## src/rtl/lu_cache_ctrl.sv

```systemverilog
// lu_cache_ctrl: LU cache request controller with LRU replacement; optional hit/miss counters under LU_CACHE_STATS_EN
module lu_cache_ctrl #(
  parameter int CELLS     = 4,
  parameter int CELL_SIZE = 8,
  parameter int ADDR_SIZE = 8
) (
  input  logic                       clk,
  input  logic                       reset,
  input  logic                       req_valid,
  output logic                       req_ready,
  input  logic                       req_wr,
  input  logic [ADDR_SIZE-1:0]       req_addr,
  input  logic [CELL_SIZE-1:0]       req_data,
  output logic [ADDR_SIZE-1:0]       check_addr,
  input  logic [CELLS-1:0]           cell_eq,
  input  logic [CELLS*CELL_SIZE-1:0] cell_rdata,
  output logic [CELLS-1:0]           cell_wen,
  output logic [ADDR_SIZE-1:0]       cell_waddr,
  output logic [CELL_SIZE-1:0]       cell_wdata,
  output logic                       rsp_valid,
  output logic                       rsp_hit,
`ifdef LU_CACHE_STATS_EN
  output logic [15:0]                hit_cnt,
  output logic [15:0]                miss_cnt,
`endif
  output logic [CELL_SIZE-1:0]       rsp_data
);
  localparam int AGE_W = $clog2(CELLS);
  typedef enum logic [1:0] {IDLE, LOOKUP, UPDATE} state_t;
  state_t               state_q, state_d;
  logic                 wr_q, wr_d, hit_q, hit_d;
  logic [CELL_SIZE-1:0] data_q, data_d;
  logic [ADDR_SIZE-1:0] check_addr_q, check_addr_d, cell_waddr_q, cell_waddr_d;
  logic [CELL_SIZE-1:0] cell_wdata_q, cell_wdata_d, rsp_data_q, rsp_data_d;
  logic [CELLS-1:0]     cell_wen_q, cell_wen_d, valid_q, valid_d, hitvec;
  logic                 rsp_valid_q, rsp_valid_d, rsp_hit_q, rsp_hit_d;
  logic [AGE_W-1:0]     sel_q, sel_d, idx, victim;
  logic [AGE_W-1:0]     age_q [CELLS];
  logic [AGE_W-1:0]     age_d [CELLS];
`ifdef LU_CACHE_STATS_EN
  logic [15:0]          hit_cnt_q, hit_cnt_d, miss_cnt_q, miss_cnt_d;
`endif
  // lowest-index hit wins on multi-hit; victim is the oldest cell
  always_comb begin
    hitvec = cell_eq & valid_q;
    idx    = '0;
    victim = '0;
    for (int i = CELLS-1; i >= 0; i--) begin
      if (hitvec[i]) idx = AGE_W'(i);
      if (age_q[i] == AGE_W'(CELLS-1)) victim = AGE_W'(i);
    end
  end
  // next-state, registered response/write outputs, LRU and valid maintenance
  always_comb begin
    state_d      = state_q;
    wr_d         = wr_q;
    data_d       = data_q;
    hit_d        = hit_q;
    sel_d        = sel_q;
    check_addr_d = check_addr_q;
    cell_waddr_d = cell_waddr_q;
    cell_wdata_d = cell_wdata_q;
    cell_wen_d   = '0;
    rsp_valid_d  = 1'b0;
    rsp_hit_d    = 1'b0;
    rsp_data_d   = '0;
    valid_d      = valid_q;
    age_d        = age_q;
`ifdef LU_CACHE_STATS_EN
    hit_cnt_d    = hit_cnt_q;
    miss_cnt_d   = miss_cnt_q;
`endif
    case (state_q)
      IDLE: if (req_valid) begin
        wr_d         = req_wr;
        data_d       = req_data;
        check_addr_d = req_addr;
        state_d      = LOOKUP;
      end
      LOOKUP: begin
        hit_d       = |hitvec;
        sel_d       = hit_d ? idx : victim;
        rsp_valid_d = 1'b1;
        rsp_hit_d   = hit_d;
        rsp_data_d  = (hit_d && !wr_q) ? cell_rdata[32'(idx)*CELL_SIZE +: CELL_SIZE] : '0;
        if (wr_q) begin
          cell_wen_d   = CELLS'(1) << sel_d;
          cell_waddr_d = check_addr_q;
          cell_wdata_d = data_q;
        end
`ifdef LU_CACHE_STATS_EN
        if (hit_d && hit_cnt_q != 16'hFFFF) hit_cnt_d = hit_cnt_q + 16'd1;
        if (!hit_d && miss_cnt_q != 16'hFFFF) miss_cnt_d = miss_cnt_q + 16'd1;
`endif
        state_d = UPDATE;
      end
      UPDATE: begin
        if (hit_q || wr_q) begin
          for (int j = 0; j < CELLS; j++)
            if (age_q[j] < age_q[sel_q]) age_d[j] = age_q[j] + 1'b1;
          age_d[sel_q] = '0;
        end
        if (wr_q && !hit_q) valid_d[sel_q] = 1'b1;
        state_d = IDLE;
      end
      default: state_d = IDLE;
    endcase
  end
  // state and datapath registers with synchronous active-low reset
  always_ff @(posedge clk) begin
    if (!reset) begin
      state_q      <= IDLE;
      wr_q         <= 1'b0;
      data_q       <= '0;
      hit_q        <= 1'b0;
      sel_q        <= '0;
      check_addr_q <= '0;
      cell_waddr_q <= '0;
      cell_wdata_q <= '0;
      cell_wen_q   <= '0;
      rsp_valid_q  <= 1'b0;
      rsp_hit_q    <= 1'b0;
      rsp_data_q   <= '0;
      valid_q      <= '0;
      for (int i = 0; i < CELLS; i++) age_q[i] <= AGE_W'(i);
`ifdef LU_CACHE_STATS_EN
      hit_cnt_q    <= '0;
      miss_cnt_q   <= '0;
`endif
    end else begin
      state_q      <= state_d;
      wr_q         <= wr_d;
      data_q       <= data_d;
      hit_q        <= hit_d;
      sel_q        <= sel_d;
      check_addr_q <= check_addr_d;
      cell_waddr_q <= cell_waddr_d;
      cell_wdata_q <= cell_wdata_d;
      cell_wen_q   <= cell_wen_d;
      rsp_valid_q  <= rsp_valid_d;
      rsp_hit_q    <= rsp_hit_d;
      rsp_data_q   <= rsp_data_d;
      valid_q      <= valid_d;
      age_q        <= age_d;
`ifdef LU_CACHE_STATS_EN
      hit_cnt_q    <= hit_cnt_d;
      miss_cnt_q   <= miss_cnt_d;
`endif
    end
  end
  assign req_ready  = state_q == IDLE;
  assign check_addr = check_addr_q;
  assign cell_wen   = cell_wen_q;
  assign cell_waddr = cell_waddr_q;
  assign cell_wdata = cell_wdata_q;
  assign rsp_valid  = rsp_valid_q;
  assign rsp_hit    = rsp_hit_q;
  assign rsp_data   = rsp_data_q;
`ifdef LU_CACHE_STATS_EN
  assign hit_cnt    = hit_cnt_q;
  assign miss_cnt   = miss_cnt_q;
`endif
endmodule

```

## config.mk

```make
export PLATFORM = ihp-sg13g2
export DESIGN_NAME = lu_cache_ctrl
export DESIGN_NICKNAME = d
export VERILOG_FILES = /design/src/rtl/lu_cache_ctrl.sv
export SDC_FILE = /design/constraint.sdc
export NUM_CORES = 1
export LEC_CHECK = 0
export BUFFER_PORTS_ARGS = -buffer_cell sg13g2_buf_2
export CAP_MARGIN = 20
export CORE_ASPECT_RATIO = 0.6
export CORE_MARGIN = 22
export CORE_UTILIZATION = 48
export DETAILED_ROUTE_END_ITERATION = 12
export PLACE_DENSITY_LB_ADDON = 0.08
export SETUP_SLACK_MARGIN = 0.3
export SLEW_MARGIN = 20
export SYNTH_ARGS = -nofsm -noshare
export SYNTH_HDL_FRONTEND = slang
export SYNTH_SLANG_ARGS = --single-unit
```

## constraint.sdc

```tcl
create_clock -name clk -period 1 [get_ports clk]
set_clock_uncertainty 0.15 [all_clocks]
set_input_delay 0.1 -clock clk [delete_from_list [all_inputs] [get_ports clk]]
set_output_delay 0.1 -clock clk [all_outputs]
set_load 0.005 [all_outputs]
```

==> summary.txt, run 1 <==
Wire length of the first global-routing pass: 23,300 um
Num rows: 22
Number of max-fanout violations in the final report: 1
Number of hold-slack violations in the final timing report: 10
Metal4 routed WL: 748 um
Synth-to-Final Area Change: 68.7%
CTS Buf Count: 17
Count of cells along the worst register-to-register path: 7
Largest net degree at the start of global routing: 17
Count of antenna-violating nets left after detailed routing: 0
Switching Fraction: 16.5%
Distinct cell type count of the synthesized netlist: 33
Clock latency reported for the late side of the worst-skew pair: 0.29 ns
Layout Nets: 661
Category of the worst setup path capture point: flip-flop
Post-detailed-route DRC marker count: 0
Outcome: finished with violations
Crit. Startpoint: valid_q[3]
Vias in the first global route: 3,362
Number of tap cells inserted: 0
Antenna violations before repair: 0
Number of buffers on the longest clock path: 2
Violations in the final reports: negative hold slack, max-fanout violations, negative setup slack
Placement-stage cell area: 0.00755 mm^2
Required time worst endpoint: 1.03 ns
Count of TritonRoute iterations in the first routing pass: 4
Final setup violation count: 63
Destination of the critical timing path: cell_wen[2]
Most common cell after layout, fill and taps aside: sg13g2_buf_2
Largest fanout on the critical path: 3
FF+latch count, synth: 64
Post-route non-filler standard cell count: 615
Die width: 185 um
Metal2 Wirelength: 8210 um
Final estimated routing congestion in global placement: 0.579
Boundary Pins: 95
Global-route usage over all layers: 9.03%
Critical R2R Capture: cell_wen[2]
Slack of the worst reg-to-reg path: -0.22 ns
Aggregate negative setup slack: -6.95 ns
Global route total overflow: 0
Worst hold margin: -0.0843 ns
Routed via count: 3,283
Sequential element share of the synthesized area: 54.6%
Startpoint of the worst register-to-register path: valid_q[3]
Slew HR: 91.3%
Most frequently used flop master after synthesis: sg13g2_dfrbpq_1
Number of antenna diodes: 0
Avg Vias per Cell: 5.34
Top achievable clock speed: 823 MHz
Clk pwr share: 45.9%
Routed wire length on Metal3: 7360 um
Clock root buffer: sg13g2_buf_8
Sequential group share of total power: 46.7%
Dpl hpwl: 10,600 um
Net load switching power: 1.26 mW
Initial Util: 48.9%
Final wirelength: 16,300 um
# H-tree levels: 4
Post-layout total power: 7.61 mW
Die Y: 129 um
Share of layout cells above drive strength 1: 46.2%
Type of the worst min-delay path: in2reg
Max cap viols: 0
Clock-pin slew reported for the worst setup and hold paths after clock tree synthesis: 0.03 ns
RSZ-0062 raised after global routing: yes
Final Instance Area: 0.00969 mm^2
Areal power density over the cells: 785 mW/mm^2
Routed len/inst: 26.6 um
Post-layout minimum cycle time: 1.22 ns
Worst Slack Setup Final: -0.215 ns
Share of the core filled with cells in the final layout: 82.6%
Tcrit/Tclk final: 122%
Data arrival time at the worst-slack endpoint: 1.24 ns
IO Port Bufs: 94
Most used cells in the layout excluding fill and tap cells: sg13g2_buf_2 (110), sg13g2_buf_1 (89), sg13g2_tiehi (64)
Max Transition Viols Final: 0
Initial drt markers: 191
Leakage power total: 229 nW
Least-Margin Pin Slew: 0.218 ns
CTS tree: done
Warnings from Yosys: 1
Critical setup path kind: reg2reg
Post-Synthesis Cell Area: 0.00574 mm^2
Combinational cell fraction of total power: 7.4%
Number of instances in the synthesized netlist: 316
Die area: 0.0238 mm^2
Number of cells in the design after placement: 522
Maximum VDD drop: 0.00687 V
CTS Sinks: 64
Mean Syn Cell Area: 18.2 um^2
Critical Path Source Type: flip-flop
Core area: 0.0117 mm^2
Internal Power: 6.35 mW
Layout filler cell count: 401
==> per-stage QoR <==
step | setup slack, ns | hold slack (ns)
6_report | -0.215 | -0.0843
3_3_place_gp | -0.142 | 0.128
3_5_place_dp | -0.207 | 0.132
4_1_cts | -0.205 | -0.135
2_1_floorplan | -0.0657 | 0.0602
5_1_grt | -0.305 | -0.0971
==> cell type report <==
type,count,area [um^2],share of cell area [%]
sequential,64,3190,32.9
multi-input combinational,221,2720,28.0
timing repair buffer,227,2430,25.0
clock buffer,29,836,8.63
tie,64,464,4.79
inverter,10,56.2,0.581
==> synthesized netlist by cell type, drive strengths merged, types with 3 or more instances <==
cell     n  area share, %
nand2b   5           0.79
a22oi    9            1.7
buf     20            4.3
a21o     3           0.66
mux4    10            6.6
a21oi   49            7.7
nor2b    8            1.3
nor2    18            2.4
and2    15            2.4
inv     10           0.95
nand2   46            6.1
o21ai    9            1.4
dfrbpq  64             55
nand3   35            5.5
==> metal layers <==
| layer | vias up | track usage, % | share of wire, % |
|---|---|---|---|
| Metal3 | 111 | 14.8 | 45 |
| Metal5 | - | 0 | 0.19 |
| Metal4 | 3 | 0.256 | 4.6 |
| Metal2 | 1483 | 22.1 | 50 |
| Metal1 | 1686 | - | - |
==> flip-flops by register name, summed over array words and instances (netlist names) <==
register,flops
state_q,2
rsp_data,8
valid_q,4
cell_wen,4
age_q,8
data_q,8
cell_waddr,8
check_addr,8
cell_wdata,8
hit_q,1
sel_q,2
rsp_valid,1
rsp_hit,1
wr_q,1
==> what timing repair did <==
action                                 CTS  global route
setup buffers                           31            15
gates resized for setup                103            34
pin swaps                               50            24
setup endpoints to repair              103           103
endpoints found under the hold margin   32            12
hold buffers                            17             1
==> worst min path at each step <==
stage                            from       endpoint  slack, ns  depth (start not counted)
after floorplan                 reset     state_q[1]       0.06                          1
after global placement    req_data[1]      data_q[1]       0.13                          3
after detailed placement  req_data[2]      data_q[2]       0.13                          3
after CTS                 req_data[6]      data_q[6]      -0.13                          3
after global routing        req_valid  check_addr[4]       -0.1                          3
final                       req_valid  check_addr[4]      -0.08                          3
==> power groups by stage <==
stage / sequential [mW] / combinational, mW / clock, mW
global route: 3.56 / 0.605 / 3.65
global placement: 3.57 / 0.377 / 0
CTS: 3.55 / 0.515 / 3.53
detailed placement: 3.57 / 0.384 / 0
floorplan: 3.56 / 0.246 / 0
finish: 3.55 / 0.565 / 3.49
==> cell families after synthesis <==
family	synth area share, %
muxes	7.30
buffers and inverters	5.28
other	0.126
and+or+nand+nor	20.9
AOI/OAI and AO/OA	11.8
DFF	54.6
==> worst max-delay path, stage by stage, from the launching register on <==
cell             delay (ns)
sg13g2_dfrbpq_2        0.19
sg13g2_a22oi_1         0.15
sg13g2_inv_1           0.08
sg13g2_o21ai_1         0.19
sg13g2_buf_1           0.12
sg13g2_buf_1           0.07
sg13g2_or3_1           0.10
sg13g2_nor2_2          0.05
Power figures use the tool's default switching activity.
==> run 2: changes to the inputs <==
--- a/config.mk
+++ b/config.mk
@@ -12,8 +12,7 @@
 export CORE_UTILIZATION = 48
 export DETAILED_ROUTE_END_ITERATION = 12
 export PLACE_DENSITY_LB_ADDON = 0.08
-export SETUP_SLACK_MARGIN = 0.3
-export SLEW_MARGIN = 20
+export SETUP_SLACK_MARGIN = 0.2
 export SYNTH_ARGS = -nofsm -noshare
 export SYNTH_HDL_FRONTEND = slang
 export SYNTH_SLANG_ARGS = --single-unit
==> summary.txt, run 2 (same netlist as run 1, synthesis figures left out) <==
Outcome: finished with violations
Violations in the final reports: negative hold slack, max-fanout violations, negative setup slack
Die area: 0.0238 mm^2
Avg Vias per Cell: 6.15
Share of the core filled with cells in the final layout: 89.4%
Uppermost routed layer: Metal5
Die width: 185 um
Final estimated routing congestion in global placement: 0.562
Max Transition Viols Final: 0
Final setup violation count: 63
Largest net degree at the start of global routing: 17
Initial Util: 48.9%
Least-Margin Pin Slew: 0.214 ns
Type of the worst min-delay path: in2reg
Metal4 routed WL: 2620 um
Dpl hpwl: 10,300 um
Most common cell after layout, fill and taps aside: sg13g2_buf_2
Required time worst endpoint: 1.00 ns
Global-route usage over all layers: 9.92%
Category of the worst setup path capture point: flip-flop
Clock latency reported for the late side of the worst-skew pair: 0.29 ns
CTS tree: done
Layout Nets: 703
Post-detailed-route DRC marker count: 0
Post-layout minimum cycle time: 1.43 ns
Count of antenna-violating nets left after detailed routing: 0
Most used cells in the layout excluding fill and tap cells: sg13g2_buf_2 (105), sg13g2_buf_1 (88), sg13g2_tiehi (64)
Maximum VDD drop: 0.00876 V
Destination of the critical timing path: cell_wen[0]
CTS Sinks: 64
Cts-stage hold buffer count: 55
Die Y: 129 um
Core area: 0.0117 mm^2
Count of TritonRoute iterations in the first routing pass: 5
Critical Path Source Type: flip-flop
Worst hold margin: -0.0413 ns
Metal2 Wirelength: 11,400 um
Slack of the worst reg-to-reg path: -0.43 ns
Max cap viols: 0
Areal power density over the cells: 754 mW/mm^2
Synth-to-Final Area Change: 82.6%
Antenna violations before repair: 0
Tcrit/Tclk final: 143%
Aggregate negative setup slack: -9.13 ns
CTS Buf Count: 17
Critical setup path kind: reg2reg
Number of antenna diodes: 0
Vias in the first global route: 3,613
Global route total overflow: 0
Boundary Pins: 95
Largest fanout on the critical path: 3
Initial drt markers: 421
Wire length of the first global-routing pass: 26,000 um
Number of hold-slack violations in the final timing report: 1
Clock root buffer: sg13g2_buf_8
Number of max-fanout violations in the final report: 1
Final wirelength: 23,100 um
Worst Slack Setup Final: -0.431 ns
# H-tree levels: 4
Routed len/inst: 35.2 um
Share of layout cells above drive strength 1: 44.7%
Slew HR: 91.5%
Leakage power total: 213 nW
Clock-pin slew reported for the worst setup and hold paths after clock tree synthesis: 0.03 ns
Number of buffers on the longest clock path: 2
RSZ-0062 raised after global routing: yes
Top achievable clock speed: 699 MHz
IO Port Bufs: 94
Startpoint of the worst register-to-register path: valid_q[3]
Critical R2R Capture: cell_wen[0]
Num rows: 22
Crit. Startpoint: valid_q[3]
Routed wire length on Metal3: 9080 um
Number of tap cells inserted: 0
Data arrival time at the worst-slack endpoint: 1.43 ns
Count of cells along the worst register-to-register path: 6
Routed via count: 4,043
run 2: metrics by stage:
step                worst slack, ns  power, mW  area [um^2]  cells  hold WS [ns]
floorplan                   -0.0657       3.80         6390    379        0.0602
global placement             -0.153       3.93         7420    519         0.131
detailed placement           -0.183       3.94         7420    519         0.131
CTS                          -0.170       7.65         9840    636       -0.0792
global route                 -0.464       8.02        10500    657       -0.0551
finish                       -0.431       7.90        10500    657       -0.0413
run 2: what timing repair did:
item                                    in CTS  in global routing
pin swaps                                   52                 33
endpoints found under the setup margin      99                102
gates resized for setup                     92                 71
hold endpoints to repair                    33                  2
setup buffers                               33                 21
gates cloned                                 0                  0
run 2: critical path: stages, from the launching register on:
cell	delay, ns
sg13g2_dfrbpq_2	0.19
sg13g2_a22oi_1	0.16
sg13g2_inv_1	0.12
sg13g2_o21ai_1	0.18
sg13g2_nand4_1	0.25
sg13g2_buf_1	0.14
sg13g2_nor2_1	0.10
run 2: where the power goes:
| part | switching (mW) | internal [mW] | total, mW |
|---|---|---|---|
| clock | 1.09 | 2.53 | 3.62 |
| sequential | 0.0323 | 3.52 | 3.56 |
| combinational | 0.336 | 0.394 | 0.730 |
run 2: worst min path at each step:
stage	startpoint	to	slack (ns)	depth (start not counted)
floorplan	reset	state_q[1]	0.06	1
global placement	req_data[2]	data_q[2]	0.13	3
detailed placement	req_data[5]	data_q[5]	0.13	3
CTS	reset	state_q[1]	-0.08	3
global route	reset	state_q[1]	-0.06	3
finish	reset	state_q[1]	-0.04	3
run 2: area by class of cell:
type	instances	area, um^2
Sequential cell	64	3200
Fill cell	282	1250
Timing Repair Buffer	269	3220
Tie cell	64	464
Inverter	10	58.1
Multi-Input combinational cell	221	2720
Clock buffer	29	836
run 2: layer usage:
metal,GRT usage (%),up-vias
Metal1,-,1779
Metal2,25.6,1955
Metal3,15.2,299
Metal4,0.374,10
Metal5,0,-
==> run 3: changes to the inputs <==
--- a/config.mk
+++ b/config.mk
@@ -6,13 +6,14 @@
 export NUM_CORES = 1
 export LEC_CHECK = 0
 export BUFFER_PORTS_ARGS = -buffer_cell sg13g2_buf_2
-export CAP_MARGIN = 20
 export CORE_ASPECT_RATIO = 0.6
 export CORE_MARGIN = 22
 export CORE_UTILIZATION = 48
 export DETAILED_ROUTE_END_ITERATION = 12
+export GPL_ROUTABILITY_DRIVEN = 0
 export PLACE_DENSITY_LB_ADDON = 0.08
 export SETUP_SLACK_MARGIN = 0.2
+export SKIP_CTS_REPAIR_TIMING = 1
 export SYNTH_ARGS = -nofsm -noshare
 export SYNTH_HDL_FRONTEND = slang
 export SYNTH_SLANG_ARGS = --single-unit
==> summary.txt, run 3 (same netlist as run 1, synthesis figures left out) <==
Worst hold margin: -0.0755 ns
Leakage power total: 222 nW
Antenna violations before repair: 0
Most common cell after layout, fill and taps aside: sg13g2_buf_2
Post-detailed-route DRC marker count: 0
Type of the worst min-delay path: in2reg
Data arrival time at the worst-slack endpoint: 1.26 ns
Delay of the slowest cell on the worst path: 0.21 ns
Critical Path Source Type: flip-flop
Tcrit/Tclk final: 124%
Clock-pin slew reported for the worst setup and hold paths after clock tree synthesis: 0.03 ns
Clock latency reported for the late side of the worst-skew pair: 0.29 ns
Share of layout cells above drive strength 1: 37.5%
Global-route usage over all layers: 7.57%
Aggregate negative setup slack: -5.38 ns
Most used cells in the layout excluding fill and tap cells: sg13g2_buf_2 (112), sg13g2_buf_1 (82), sg13g2_tiehi (64)
Category of the worst setup path capture point: flip-flop
Clock root buffer: sg13g2_buf_8
CTS tree: done
Final setup violation count: 60
Max cap viols: 0
Initial drt markers: 181
Required time worst endpoint: 1.02 ns
Violations in the final reports: negative hold slack, max-fanout violations, negative setup slack
Layout filler cell count: 398
Vias in the first global route: 3,069
Outcome: finished with violations
RSZ-0062 raised after global routing: yes
Synth-to-Final Area Change: 70.8%
Least-Margin Pin Slew: 0.232 ns
Critical setup path kind: reg2reg
Max Transition Viols Final: 0
Slew HR: 90.8%
Metal2 Wirelength: 9200 um
Top achievable clock speed: 804 MHz
Crit. Startpoint: valid_q[1]
Boundary Pins: 95
Setup slack at placement: -0.183 ns
Routed len/inst: 27.1 um
Die area: 0.0238 mm^2
Global route total overflow: 0
Routed wire length on Metal3: 7570 um
Core area: 0.0117 mm^2
# H-tree levels: 4
Count of antenna-violating nets left after detailed routing: 0
Metal4 routed WL: 507 um
Number of buffers on the longest clock path: 2
Largest fanout on the critical path: 4
Number of antenna diodes: 0
Number of hold-slack violations in the final timing report: 5
Maximum VDD drop: 0.0141 V
Avg Vias per Cell: 5.39
Number of tap cells inserted: 0
Count of TritonRoute iterations in the first routing pass: 4
Worst Hold Launch: reset
Initial Util: 48.9%
Areal power density over the cells: 784 mW/mm^2
Layout Nets: 683
Share of the core filled with cells in the final layout: 83.6%
Cell with the biggest individual delay on the critical path: sg13g2_or3_1
Die Y: 129 um
Cell Chain, Critical Path: a22oi_1 -> nand2_1 -> or3_1 -> nand2b_1 -> nor2b_2
IO Port Bufs: 94
Dpl hpwl: 10,300 um
CTS Buf Count: 17
Wire length of the first global-routing pass: 20,100 um
Number of max-fanout violations in the final report: 1
Worst Slack Setup Final: -0.244 ns
Top cell family by delay on the critical path: simple AND/OR/NAND/NOR gates
Routed via count: 3,432
CTS Sinks: 64
Final wirelength: 17,300 um
Largest net degree at the start of global routing: 17
Die width: 185 um
Num rows: 22
Startpoint of the worst register-to-register path: valid_q[1]
Buffer and inverter count on the worst path: 0
Post-layout minimum cycle time: 1.24 ns
run 3: area by class of cell:
class	instances	area [um^2]	area share, %
flip-flops and latches	64	3180	32.4
repair buffers	249	2710	27.7
multi-input cells	221	2560	26.1
clock buffers	29	836	8.53
tie cells	64	464	4.74
inverters	10	56.2	0.574
run 3: worst paths after layout:
| path | slack (ns) | to | cells past startpoint |
|---|---|---|---|
| setup / recovery | -0.24 | cell_wen[1] | 5 |
| setup reg to reg | -0.24 | cell_wen[1] | 5 |
| hold reg to reg | 0.15 | valid_q[0] | 2 |
| hold / removal | -0.08 | state_q[1] | 3 |
run 3: stage by stage:
| stage | total power, mW | cells | cell area, um^2 | hold slack (ns) |
|---|---|---|---|---|
| finish | 7.69 | 637 | 9810 | -0.0755 |
| global route | 7.86 | 637 | 9810 | -0.0744 |
| CTS | 7.43 | 548 | 8250 | -0.184 |
| detailed placement | 3.94 | 519 | 7420 | 0.131 |
| global placement | 3.93 | 519 | 7420 | 0.131 |
| floorplan | 3.80 | 379 | 6390 | 0.0602 |
run 3: worst min-delay path, cell delays in order:
cell,delay [ns]
sg13g2_buf_2,0.07
sg13g2_and2_1,0.09
sg13g2_buf_1,0.06
run 3: layer usage:
metal	up-vias	share of wire, %	track usage [%]
Metal1	1731	-	-
Metal2	1609	53	17.2
Metal3	92	44	13.5
Metal4	0	2.9	0
Metal5	-	0	0
run 3: report_power, final:
part	total [mW]	internal, mW	switching [mW]
Combinational	0.612	0.342	0.270
Clock	3.53	2.52	1.00
Sequential	3.55	3.52	0.0319
Total	7.69	6.39	1.30
